[config.mk]
export PLATFORM = asap7
export DESIGN_NAME = mux8_rr_arbiter_flat
export DESIGN_NICKNAME = d
export VERILOG_FILES = /design/src/rtl/mux8_arb_pkg.sv /design/src/rtl/mux8_rr_arbiter_if.sv /design/src/rtl/mux8_rr_arbiter_rr_pick8.sv /design/src/rtl/mux8_rr_arbiter.sv /design/src/flat_wrapper.sv
export SDC_FILE = /design/constraint.sdc
export NUM_CORES = 1
export LEC_CHECK = 0
export BUFFER_PORTS_ARGS = -buffer_cell BUFx2_ASAP7_75t_R
export CORE_MARGIN = 1.5
export CORE_UTILIZATION = 30
export CORNER = TC
export DETAILED_ROUTE_END_ITERATION = 10
export MAX_ROUTING_LAYER = M5
export PLACE_DENSITY = 0.57
export SKIP_CTS_REPAIR_TIMING = 1
export SLEW_MARGIN = 20
export SYNTH_ARGS = -nofsm -noshare
export SYNTH_HDL_FRONTEND = slang
export SYNTH_SLANG_ARGS = --single-unit
[constraint.sdc]
# times in ps, capacitances in fF
create_clock -name CLK -period 440 [get_ports CLK]
set_clock_uncertainty 20 [all_clocks]
set_input_delay 44 -clock CLK [delete_from_list [all_inputs] [get_ports CLK]]
set_output_delay 44 -clock CLK [all_outputs]
set_load 2 [all_outputs]
[src/rtl/mux8_arb_pkg.sv]
`default_nettype none
// +----------------------------------------------------------------------+
// | Package : mux8_arb_pkg                                               |
// | Shared types and sizes for the 8-way round-robin mux arbiter.        |
// | Rev 1.0 : initial release                                            |
// +----------------------------------------------------------------------+
package mux8_arb_pkg;

  localparam int NUM_REQ    = 8;
  localparam int IDX_W      = 3;
  localparam int HOLD_CNT_W = 8;

  typedef enum logic [0:0] {
    IDLE = 1'b0,
    HOLD = 1'b1
  } arb_state_t;

  // Requester index to its one-hot grant bit
  function automatic logic [NUM_REQ-1:0] idx_to_onehot(input logic [IDX_W-1:0] idx);
    return NUM_REQ'(1) << idx;
  endfunction

endpackage
`default_nettype wire

[src/rtl/mux8_rr_arbiter_if.sv]
`default_nettype none
// +----------------------------------------------------------------------+
// | Interface : mux8_rr_arbiter_if                                       |
// | Request/grant and mux-select bundle between requesters and arbiter.  |
// | Rev 1.0 : initial release                                            |
// +----------------------------------------------------------------------+
interface mux8_rr_arbiter_if;
  import mux8_arb_pkg::*;

  logic [NUM_REQ-1:0] Req;
  logic [NUM_REQ-1:0] Grant;
  logic               S0;
  logic               S1;
  logic               S2;
  logic               Enable;
  logic               Busy;
  logic [IDX_W-1:0]   Owner;

  // Requester side: drives requests, observes grant and mux controls
  modport master (
    output Req,
    input  Grant, S0, S1, S2, Enable, Busy, Owner
  );

  // Arbiter side
  modport slave (
    input  Req,
    output Grant, S0, S1, S2, Enable, Busy, Owner
  );

endinterface
`default_nettype wire

[src/rtl/mux8_rr_arbiter_rr_pick8.sv]
`default_nettype none
// +----------------------------------------------------------------------+
// | Module : rr_pick8                                                    |
// | Combinational rotating priority encoder: first set bit of Req&Mask   |
// | searching upward from Ptr, wrapping 7 -> 0.                          |
// | Rev 1.0 : initial release                                            |
// +----------------------------------------------------------------------+
module rr_pick8
  import mux8_arb_pkg::*;
(
  input  logic [NUM_REQ-1:0] Req,
  input  logic [IDX_W-1:0]   Ptr,
  input  logic [NUM_REQ-1:0] Mask,
  output logic               Found,
  output logic [IDX_W-1:0]   Idx
);

  logic [NUM_REQ-1:0] w_req;

  assign w_req = Req & Mask;

  // Scan farthest-to-nearest from Ptr so the nearest candidate is written last and wins
  always_comb begin
    logic [IDX_W-1:0] w_pos;
    Found = 1'b0;
    Idx   = '0;
    w_pos = '0;
    for (int k = NUM_REQ - 1; k >= 0; k--) begin
      w_pos = Ptr + IDX_W'(k);
      if (w_req[w_pos]) begin
        Found = 1'b1;
        Idx   = w_pos;
      end
    end
  end

endmodule
`default_nettype wire

[src/rtl/mux8_rr_arbiter.sv]
`default_nettype none
// +----------------------------------------------------------------------+
// | Module : mux8_rr_arbiter                                             |
// | Round-robin arbiter sharing one 16-bit 8:1 mux between eight         |
// | requesters, with a bounded tenure per owner.                         |
// | Rev 1.0 : initial release                                            |
// +----------------------------------------------------------------------+
module mux8_rr_arbiter
  import mux8_arb_pkg::*;
#(
  parameter int MAX_HOLD = 16
) (
  input  logic               CLK,
  input  logic               RST_N,
  mux8_rr_arbiter_if.slave   bus
);

  localparam logic [HOLD_CNT_W-1:0] C_CNT_LAST = HOLD_CNT_W'(MAX_HOLD - 1);

  arb_state_t             r_state;
  arb_state_t             w_state_nxt;
  logic [NUM_REQ-1:0]     r_grant;
  logic [NUM_REQ-1:0]     w_grant_nxt;
  logic [IDX_W-1:0]       r_owner;
  logic [IDX_W-1:0]       w_owner_nxt;
  logic [IDX_W-1:0]       r_ptr;
  logic [IDX_W-1:0]       w_ptr_nxt;
  logic [HOLD_CNT_W-1:0]  r_cnt;
  logic [HOLD_CNT_W-1:0]  w_cnt_nxt;

  logic [NUM_REQ-1:0]     w_mask;
  logic                   w_found;
  logic [IDX_W-1:0]       w_idx;
  logic                   w_own_req;
  logic                   w_at_limit;

  // r_ptr is kept at last owner + 1, so while holding it already points past the
  // owner; masking the owner out lets one picker serve idle, release and timeout.
  assign w_mask     = (r_state == HOLD) ? ~idx_to_onehot(r_owner) : {NUM_REQ{1'b1}};
  assign w_own_req  = bus.Req[r_owner];
  assign w_at_limit = (r_cnt == C_CNT_LAST);

  rr_pick8 u_pick (
    .Req   (bus.Req),
    .Ptr   (r_ptr),
    .Mask  (w_mask),
    .Found (w_found),
    .Idx   (w_idx)
  );

  // Register state, grant, owner, pointer and tenure counter
  always_ff @(posedge CLK or negedge RST_N) begin
    if (!RST_N) begin
      r_state <= IDLE;
      r_grant <= '0;
      r_owner <= '0;
      r_ptr   <= '0;
      r_cnt   <= '0;
    end else begin
      r_state <= w_state_nxt;
      r_grant <= w_grant_nxt;
      r_owner <= w_owner_nxt;
      r_ptr   <= w_ptr_nxt;
      r_cnt   <= w_cnt_nxt;
    end
  end

  // Next-state: grant from idle, release/timeout handover, or keep counting tenure
  always_comb begin
    w_state_nxt = r_state;
    w_grant_nxt = r_grant;
    w_owner_nxt = r_owner;
    w_ptr_nxt   = r_ptr;
    w_cnt_nxt   = r_cnt;
    case (r_state)
      IDLE: begin
        if (w_found) begin
          w_state_nxt = HOLD;
          w_grant_nxt = idx_to_onehot(w_idx);
          w_owner_nxt = w_idx;
          w_ptr_nxt   = w_idx + IDX_W'(1);
          w_cnt_nxt   = '0;
        end
      end
      HOLD: begin
        if (!w_own_req || w_at_limit) begin
          if (w_found) begin
            // Handover on the same edge, no idle bubble
            w_grant_nxt = idx_to_onehot(w_idx);
            w_owner_nxt = w_idx;
            w_ptr_nxt   = w_idx + IDX_W'(1);
            w_cnt_nxt   = '0;
          end else if (!w_own_req) begin
            // Release with nobody waiting; selects keep the last owner
            w_state_nxt = IDLE;
            w_grant_nxt = '0;
          end
          // else: at limit but alone, keep grant with saturated counter
        end else begin
          w_cnt_nxt = r_cnt + HOLD_CNT_W'(1);
        end
      end
      default: begin
        w_state_nxt = IDLE;
        w_grant_nxt = '0;
      end
    endcase
  end

  assign bus.Grant  = r_grant;
  assign bus.Owner  = r_owner;
  assign bus.S0     = r_owner[0];
  assign bus.S1     = r_owner[1];
  assign bus.S2     = r_owner[2];
  assign bus.Busy   = (r_state == HOLD);
  assign bus.Enable = (r_state == HOLD);

endmodule
`default_nettype wire

[src/flat_wrapper.sv]
// flat-port wrapper written by rule: the top's interface ports become plain ports
module mux8_rr_arbiter_flat import mux8_arb_pkg::*;
#(
  parameter int MAX_HOLD = 16
)
  (CLK, RST_N, bus_Req, bus_Grant, bus_S0, bus_S1, bus_S2, bus_Enable, bus_Busy, bus_Owner);
  mux8_rr_arbiter_if bus_i ();
  input  logic CLK;
  input  logic RST_N;
  input wire logic [$bits(bus_i.Req)-1:0] bus_Req;
  output wire logic [$bits(bus_i.Grant)-1:0] bus_Grant;
  output wire logic [$bits(bus_i.S0)-1:0] bus_S0;
  output wire logic [$bits(bus_i.S1)-1:0] bus_S1;
  output wire logic [$bits(bus_i.S2)-1:0] bus_S2;
  output wire logic [$bits(bus_i.Enable)-1:0] bus_Enable;
  output wire logic [$bits(bus_i.Busy)-1:0] bus_Busy;
  output wire logic [$bits(bus_i.Owner)-1:0] bus_Owner;
  assign bus_i.Req = bus_Req;
  assign bus_Grant = bus_i.Grant;
  assign bus_S0 = bus_i.S0;
  assign bus_S1 = bus_i.S1;
  assign bus_S2 = bus_i.S2;
  assign bus_Enable = bus_i.Enable;
  assign bus_Busy = bus_i.Busy;
  assign bus_Owner = bus_i.Owner;
  mux8_rr_arbiter #(.MAX_HOLD(MAX_HOLD)) u_core (.CLK(CLK), .RST_N(RST_N), .bus(bus_i));
endmodule
==> results of run 1 <==
-- Yosys cell counts, types with 3 or more instances --
master / instances
AO211x2_ASAP7_75t_R: 3
AO221x1_ASAP7_75t_R: 5
DFFASRHQNx1_ASAP7_75t_R: 23
OAI22x1_ASAP7_75t_R: 4
AO21x1_ASAP7_75t_R: 25
BUFx6f_ASAP7_75t_R: 3
AND2x2_ASAP7_75t_R: 30
BUFx2_ASAP7_75t_R: 10
OA21x2_ASAP7_75t_R: 16
OR4x2_ASAP7_75t_R: 3
INVx1_ASAP7_75t_R: 20
OR2x4_ASAP7_75t_R: 4
OAI21x1_ASAP7_75t_R: 12
AO32x2_ASAP7_75t_R: 7
BUFx3_ASAP7_75t_R: 3
NOR2x1_ASAP7_75t_R: 14
XNOR2x2_ASAP7_75t_R: 4
AOI221x1_ASAP7_75t_R: 3
OA211x2_ASAP7_75t_R: 6
AND4x2_ASAP7_75t_R: 3
OR3x1_ASAP7_75t_R: 10
OR4x1_ASAP7_75t_R: 6
AO32x1_ASAP7_75t_R: 15
OR2x2_ASAP7_75t_R: 8
AOI21x1_ASAP7_75t_R: 6
NAND2x1_ASAP7_75t_R: 12
-- per-layer routing --
layer  up-vias  track usage
M7           -            -
M5           0       0.0106
M2        1700        0.137
M4          17       0.0104
M6           0            -
M1        1240            -
M3         146        0.104
-- final timing paths --
kind	endpoint	startpoint	slack, ps
setup / recovery	u_core.bus.Grant[6]	u_core.bus.Owner[0]	-30
hold / removal	u_core.r_ptr[1]	RST_N	4
setup reg to reg	u_core.bus.Grant[6]	u_core.bus.Owner[0]	-30
hold reg to reg	u_core.r_cnt[2]	u_core.r_cnt[2]	42
max in group asynchronous	u_core.bus.Owner[2]	RST_N	326
min in group CLK	u_core.r_cnt[2]	u_core.r_cnt[2]	42
-- area by class of cell --
class	instances	area [sq um]
flip-flops and latches	23	8.72
well taps	80	2.33
repair buffers	104	9.08
inverters	24	1.22
fillers	611	71.4
multi-input cells	214	23.7
clock buffers	3	0.306
tie cells	23	1.01
clock inverters	1	0.0875
-- flip-flops by register name, summed over array words and instances (netlist names) --
register / flops
u_core.bus.Owner: 3
u_core.bus.Busy: 1
u_core.r_ptr: 3
u_core.bus.Grant: 8
u_core.r_cnt: 8
-- worst register-to-register path, delay by kind of cell (launching register included) --
family / cells / stage delay, ps
buf+inv: 2 / 52
simple gates: 5 / 181
flops: 1 / 64
compound gates: 4 / 136
-- stage by stage --
stage	util	hold slack [ps]	area, sq um
detailed placement	0.384	42.6	45.2
global placement	0.384	43.0	45.2
global route	0.394	3.41	46.4
CTS	0.387	-18.2	45.6
finish	0.394	3.81	46.4
floorplan	-	2.84	36.8
-- logic make-up (layout without fill, tap and decap cells) --
kind of cell / after synthesis / count (layout) / share of synthesized area
AOI/OAI and AO/OA: 112 / 112 / 0.382
and+or+nand+nor: 97 / 97 / 0.254
buffers and inverters: 45 / 132 / 0.0969
DFF: 23 / 23 / 0.243
xor gates and xnor gates: 5 / 5 / 0.0224
other: 1 / 23 / 0.00122
==> results.toml, run 1 <==
[outcome]
run_status = "finished, violations left"
failed_checks = "negative setup slack"

[worst_setup_path]
worst-path-buf-inv = 2
endpoint_kind = "flip-flop"
critical_path.startpoint_type = "flip-flop"
worst-setup-path-type = "reg -> reg"
cp_num_cells = 11
critPathMaxStageDelay_ps = 64
timing.reg2reg.worst_path_depth = 11
timing.critical_path.mode_cell = "AO32x1_ASAP7_75t_R"
path_max_fanout = 8
worstPathArrival_ps = 488
worst_path_dominant_cell_family = "simple AND/OR/NAND/NOR gates"
required_ps = 457
critical_path.cell_chain = "BUFx6f, OR2x2, OR3x1, AO32x2, AO32x1, OR4x1, OR5x2, NAND2x2, OA21x2, BUFx3, AO32x1"
critical_path_slowest_stage_cell = "DFFASRHQNx1_ASAP7_75t_R"

[sta]
slew_viol_final = 0
timing.final.hold_violations = 0
setup-tns-final_ps = -384
max_slew_margin = 0.703
achievable-frequency_ghz = 2.13
final_critical_path_setup_slack_ps = -30.4
finalSetupViolCount = 21
worst_pin_slew_ps = 94.9
final.min_clock_period_ps = 470
rsz0062_at_grt = "true"
layout_worst_path_cycle_share = 1.07

[synthesis]
synth.cell_area_sq_um = 35.8
synth-seq-area-share = 0.243
netlist-cell-type-count = 47
syn_avg_cell_area_sq_um = 0.127
synth.top_cell.area_share = 0.243
ys_dominant_reg_cell = "DFFASRHQNx1_ASAP7_75t_R"
netlist_top_cells_area = "DFFASRHQNx1_ASAP7_75t_R 24%, AND2x2_ASAP7_75t_R 7.3%, AO21x1_ASAP7_75t_R 6.1%"
synth_top_cell_by_area = "DFFASRHQNx1_ASAP7_75t_R"
yosys_register_bits = 23
async_flop_share = 1.00
yosys_warnings = 1
syn_inst = 283

[route]
detailedRoute.firstPassIterationCount = 3
avgViaCountPerCell = 6.57
detail_route.wirelength.m2_microns = 368
detail-route-antenna-nets = 0
detail_route.iter0.violations = 107
top_signal_layer_used = "M5"
route.vias.total = 3103
m4WireLength_microns = 72
drcViolationCount = 0
wire_length_after_detailed_routing_microns = 867
detailroute.wirelength.m3_microns = 406
detail_route.wl_per_cell_microns = 1.84

[placed_design]
dp_worst_setup_slack_ps = -38.2
gp_congestion = 0.637
numPlacedInstances = 460
detailed_place_hpwl_microns = 713
io_buffer_count = 25

[floorplanning]
placeableCoreArea_sq_um = 118
design.die.area_sq_um = 194
core.rowCount = 40
die_height_microns = 13.9
fp.dieW_microns = 13.9
floorplan.io_pins = 26
initial_utilization = 0.304

[cts]
cts-htree-levels = 1
clock_sinks = 23
cts_buffers = 3
max-clock-path-buffers = 2
path_clk_slew_ps = 28
insertion_delay_ps = 55
cts_root_buf = "BUFx4_ASAP7_75t_R"
cts_tree = "done"

[finish]
post_layout_nonfiller_instances = 472
most_common_cell_after_layout_fill_and_taps_aside = "BUFx3_ASAP7_75t_R"
antennaDiodeCount = 0
drive_gt1_frac = 0.531
flow.area_growth_from_synthesis_pct = 29.6
final_cell_mix = "68 x BUFx3_ASAP7_75t_R, 30 x AND2x2_ASAP7_75t_R, 29 x BUFx2_ASAP7_75t_R"
finalNetCount = 403

[global_routing]
grt_max_degree = 24
grt_pass1_vias = 2865
globalRouteTotalUtil = 0.0704
grt_pass1_wl_microns = 1410
grt_remaining_overflow = 0

[worst_hold_path]
hp-class = "in -> async"

[run]
drv_cap = 0
Power of run 1 is not shown: default switching activity piles up to over one toggle a cycle in this logic, so the estimate is an artifact.
==> run 2, diff against run 1 <==
Settings changed: PLACE_DENSITY 0.57 to 0.55.
Clock period 440 ps to 564 ps, I/O delays scaled along.
==> results.toml, run 2 (same netlist as run 1, synthesis figures left out) <==
[cts]
clock_sinks = 23
cts_tree = "done"
cts-htree-levels = 1
path_clk_slew_ps = 26
cts_buffers = 3
max-clock-path-buffers = 2
insertion_delay_ps = 54
cts_root_buf = "BUFx4_ASAP7_75t_R"

[global_routing]
grt_pass1_vias = 2521
grt_pass1_wl_microns = 1290
grt_remaining_overflow = 0
globalRouteTotalUtil = 0.0641
grt_max_degree = 24

[finish]
fillers = 553
final_cell_mix = "30 x AND2x2_ASAP7_75t_R, 27 x BUFx2_ASAP7_75t_R, 25 x AO21x1_ASAP7_75t_R"
drive_gt1_frac = 0.422
flow.area_growth_from_synthesis_pct = 11.2
finalNetCount = 333
most_common_cell_after_layout_fill_and_taps_aside = "AND2x2_ASAP7_75t_R"
antennaDiodeCount = 0

[worst_hold_path]
hp-class = "in -> async"

[outcome]
run_status = "finished, final reports clean"

[floorplanning]
core.rowCount = 40
die_height_microns = 13.9
placeableCoreArea_sq_um = 118
initial_utilization = 0.304
fp.dieW_microns = 13.9
floorplan.io_pins = 26
design.die.area_sq_um = 194

[sta]
worst_pin_slew_ps = 118
finalSetupViolCount = 0
setup-tns-final_ps = 0
slew_viol_final = 0
layout_worst_path_cycle_share = 0.953
max_slew_margin = 0.630
rsz0062_at_grt = "false"
achievable-frequency_ghz = 1.86
timing.final.hold_violations = 0
final.min_clock_period_ps = 537

[worst_setup_path]
endpoint_kind = "flip-flop"
worstPathArrival_ps = 566
critPathMaxStageDelay_ps = 97
required_ps = 593
worst-setup-path-type = "reg -> reg"
path_max_fanout = 10
timing.critical_path.mode_cell = "AO32x2_ASAP7_75t_R"
critical_path.cell_chain = "INVx3, OR4x2, AO32x2, AO32x1, OR4x1, OR5x2, NAND2x2, OA21x2, NOR2x1, AO32x2"
critical_path_slowest_stage_cell = "DFFASRHQNx1_ASAP7_75t_R"
critical_path.startpoint_type = "flip-flop"

[route]
detail_route.wl_per_cell_microns = 2.03
route.vias.total = 2917
avgViaCountPerCell = 7.26
drcViolationCount = 0
detail-route-antenna-nets = 0
wire_length_after_detailed_routing_microns = 815
detailedRoute.firstPassIterationCount = 4
detail_route.iter0.violations = 151

[placed_design]
io_buffer_count = 25
detailed_place_hpwl_microns = 635
gp_congestion = 0.623

[run]
drv_cap = 0
run 2: metrics by stage:
| step | hold WS [ps] | utilization | setup slack, ps | std cells | cell area [sq um] |
|---|---|---|---|---|---|
| 3_3_place_gp | 43.0 | 0.334 | 40.7 | 397 | 39.4 |
| 2_1_floorplan | 15.2 | - | 76.3 | 305 | 36.8 |
| 3_5_place_dp | 43.8 | 0.334 | 37.5 | 397 | 39.4 |
| 6_report | 10.2 | 0.338 | 26.6 | 402 | 39.8 |
| 5_1_grt | 13.1 | 0.338 | 13.9 | 402 | 39.8 |
| 4_1_cts | -3.88 | 0.337 | 32.7 | 401 | 39.7 |
run 2: final timing paths:
path,to,depth (start not counted),slack (ps),from
max,u_core.bus.Grant[1],10,27,u_core.bus.Owner[2]
min,u_core.r_cnt[5],2,10,RST_N
max reg2reg,u_core.bus.Grant[1],10,27,u_core.bus.Owner[2]
min reg2reg,u_core.r_cnt[2],1,42,u_core.r_cnt[2]
max in group asynchronous,u_core.bus.Owner[1],2,490,RST_N
min in group CLK,u_core.r_cnt[2],1,42,u_core.r_cnt[2]
run 2: metal layers:
| layer | routed length, microns | track usage | vias to the layer above |
|---|---|---|---|
| M7 | 0 | - | - |
| M6 | 0 | - | 0 |
| M5 | 13 | 0.00731 | 0 |
| M4 | 72 | 0.00955 | 17 |
| M3 | 398 | 0.0988 | 162 |
| M2 | 331 | 0.122 | 1638 |
| M1 | - | - | 1100 |
run 2: cell type report:
type	count	area, sq um	share of cell area
well taps	80	2.33	0.0586
repair buffers	34	2.60	0.0652
flip-flops and latches	23	8.72	0.219
inverters	24	1.21	0.0304
clock buffers	4	0.379	0.00952
tie cells	23	1.01	0.0253
multi-input cells	214	23.6	0.592
run 2: worst max-delay path: cells and delay by family (launching register included):
family / cells / cell delay [ps]
and+or+nand+nor: 5 / 210
buffers and inverters: 1 / 25
AOI/OAI and AO/OA: 4 / 173
DFF: 1 / 97
Power of run 2 is left out for the same reason.
==> run 3, diff against run 2 <==
Settings changed: SYNTH_HIERARCHICAL set to 1, SYNTH_MINIMUM_KEEP_SIZE set to 0.
==> results.toml, run 3 <==
[outcome]
run_status = "finished, final reports clean"

[route]
drcViolationCount = 0
avgViaCountPerCell = 6.85
route.vias.total = 2913
detail-route-antenna-nets = 0
detail_route.wl_per_cell_microns = 1.87
detail_route.iter0.violations = 58
detailedRoute.firstPassIterationCount = 2
wire_length_after_detailed_routing_microns = 793

[sta]
setup-tns-final_ps = 0
finalSetupViolCount = 0
timing.final.hold_violations = 0
slew_viol_final = 0
layout_worst_path_cycle_share = 0.976
achievable-frequency_ghz = 1.82
worst_pin_slew_ps = 105
max_slew_margin = 0.671
final.min_clock_period_ps = 550
rsz0062_at_grt = "false"

[floorplanning]
design.die.area_sq_um = 203
initial_utilization = 0.306
floorplan.io_pins = 26
core.rowCount = 41
die_height_microns = 14.2
fp.dieW_microns = 14.2
placeableCoreArea_sq_um = 124

[synthesis]
async_flop_share = 1.00
synth.cells.most_frequent = "25 x INVx1_ASAP7_75t_R, 24 x NOR2x1_ASAP7_75t_R, 23 x DFFASRHQNx1_ASAP7_75t_R, 22 x OA211x2_ASAP7_75t_R, 18 x AO21x1_ASAP7_75t_R"
netlist_top_cells_area = "DFFASRHQNx1_ASAP7_75t_R 23%, OA211x2_ASAP7_75t_R 6.8%, NOR2x1_ASAP7_75t_R 5.5%"
synth.cell_area_sq_um = 37.9
synth-seq-area-share = 0.230
netlist-cell-type-count = 48
ys_dominant_reg_cell = "DFFASRHQNx1_ASAP7_75t_R"
yosys_register_bits = 23
yosys_warnings = 34
syn_avg_cell_area_sq_um = 0.128
synth.top_cell.area_share = 0.230
synth_top_cell_by_area = "DFFASRHQNx1_ASAP7_75t_R"
synth_most_common_cell = "INVx1_ASAP7_75t_R"
syn_inst = 297

[cts]
cts_root_buf = "BUFx4_ASAP7_75t_R"
cts_buffers = 3
path_clk_slew_ps = 25
max-clock-path-buffers = 2
cts_tree = "done"
insertion_delay_ps = 53
cts-htree-levels = 1
clock_sinks = 23

[worst_setup_path]
worstPathArrival_ps = 567
critical_path.startpoint_type = "flip-flop"
worst-setup-path-type = "reg -> reg"
path_max_fanout = 8
endpoint_kind = "flip-flop"
required_ps = 580

[global_routing]
globalRouteTotalUtil = 0.0624
grt_pass1_vias = 2632
grt_remaining_overflow = 0
grt_pass1_wl_microns = 1280
grt_max_degree = 27

[worst_hold_path]
hp-class = "in -> async"

[finish]
antennaDiodeCount = 0
finalNetCount = 354
most_common_cell_after_layout_fill_and_taps_aside = "BUFx2_ASAP7_75t_R"
flow.area_growth_from_synthesis_pct = 11.6
drive_gt1_frac = 0.353
final_cell_mix = "27 x BUFx2_ASAP7_75t_R, 25 x INVx1_ASAP7_75t_R, 24 x NOR2x1_ASAP7_75t_R"

[placed_design]
io_buffer_count = 25
detailed_place_hpwl_microns = 631
gp_congestion = 0.576

[run]
drv_cap = 0
run 3: logic make-up after synthesis:
| family | count (synthesis) | synth area share |
|---|---|---|
| compound gates | 107 | 0.352 |
| flops | 23 | 0.230 |
| xor+xnor | 5 | 0.0215 |
| other cells | 1 | 0.00115 |
| buf+inv | 55 | 0.120 |
| simple gates | 106 | 0.276 |
run 3: metal layers:
| metal | up-vias | routed length (microns) | track usage |
|---|---|---|---|
| M1 | 1148 | - | - |
| M2 | 1640 | 349 | 0.122 |
| M3 | 120 | 377 | 0.0914 |
| M4 | 5 | 57 | 0.0131 |
| M5 | 0 | 9 | 0.00555 |
| M6 | 0 | 0 | - |
| M7 | - | 0 | - |
run 3: path summary, 6_finish.rpt:
path | slack [ps] | cells after the start | start | end
hold / removal | 11 | 2 | RST_N | u_core/bus.Grant[0]
setup / recovery | 14 | 14 | u_core/bus.Owner[1] | u_core/r_ptr[2]
max in group asynchronous | 489 | 2 | RST_N | u_core/bus.Owner[1]
hold reg to reg | 38 | 1 | u_core/r_ptr[1] | u_core/r_ptr[1]
setup reg to reg | 14 | 14 | u_core/bus.Owner[1] | u_core/r_ptr[2]
min in group CLK | 38 | 1 | u_core/r_ptr[1] | u_core/r_ptr[1]
run 3: stage by stage:
| stage | setup WS, ps | hold WS [ps] | cells | cell area (sq um) | util |
|---|---|---|---|---|---|
| after floorplan | 24.9 | 15.2 | 319 | 38.9 | - |
| after global placement | 16.1 | 38.2 | 417 | 41.6 | 0.336 |
| after detailed placement | 9.91 | 38.1 | 417 | 41.6 | 0.336 |
| after CTS | 10.2 | -3.72 | 421 | 41.9 | 0.339 |
| after global routing | 0.714 | 13.8 | 425 | 42.3 | 0.342 |
| final | 13.7 | 11.4 | 425 | 42.3 | 0.342 |
run 3: final cells by class:
type / count / area [sq um]
Fill cell: 649 / 81.4
Multi-Input combinational cell: 218 / 24.6
Sequential cell: 23 / 8.72
Timing Repair Buffer: 44 / 3.65
Tap cell: 82 / 2.39
Inverter: 31 / 1.57
Tie cell: 23 / 1.01
Clock buffer: 4 / 0.379
run 3: worst max-delay path, stage by stage (launching register included):
cell and delay [ps]:
DFFASRHQNx1_ASAP7_75t_R 93, INVx5_ASAP7_75t_R 19, OR4x1_ASAP7_75t_R 46, NAND3x1_ASAP7_75t_R 27, OA211x2_ASAP7_75t_R 37, AO211x2_ASAP7_75t_R 31, OA21x2_ASAP7_75t_R 29, NAND2x1_ASAP7_75t_R 10
OR4x1_ASAP7_75t_R 42, OA211x2_ASAP7_75t_R 38, AO21x1_ASAP7_75t_R 32, AND2x2_ASAP7_75t_R 31, XNOR2x2_ASAP7_75t_R 26, OA211x2_ASAP7_75t_R 36, AOI21x1_ASAP7_75t_R 13
Power of run 3 is left out for the same reason.
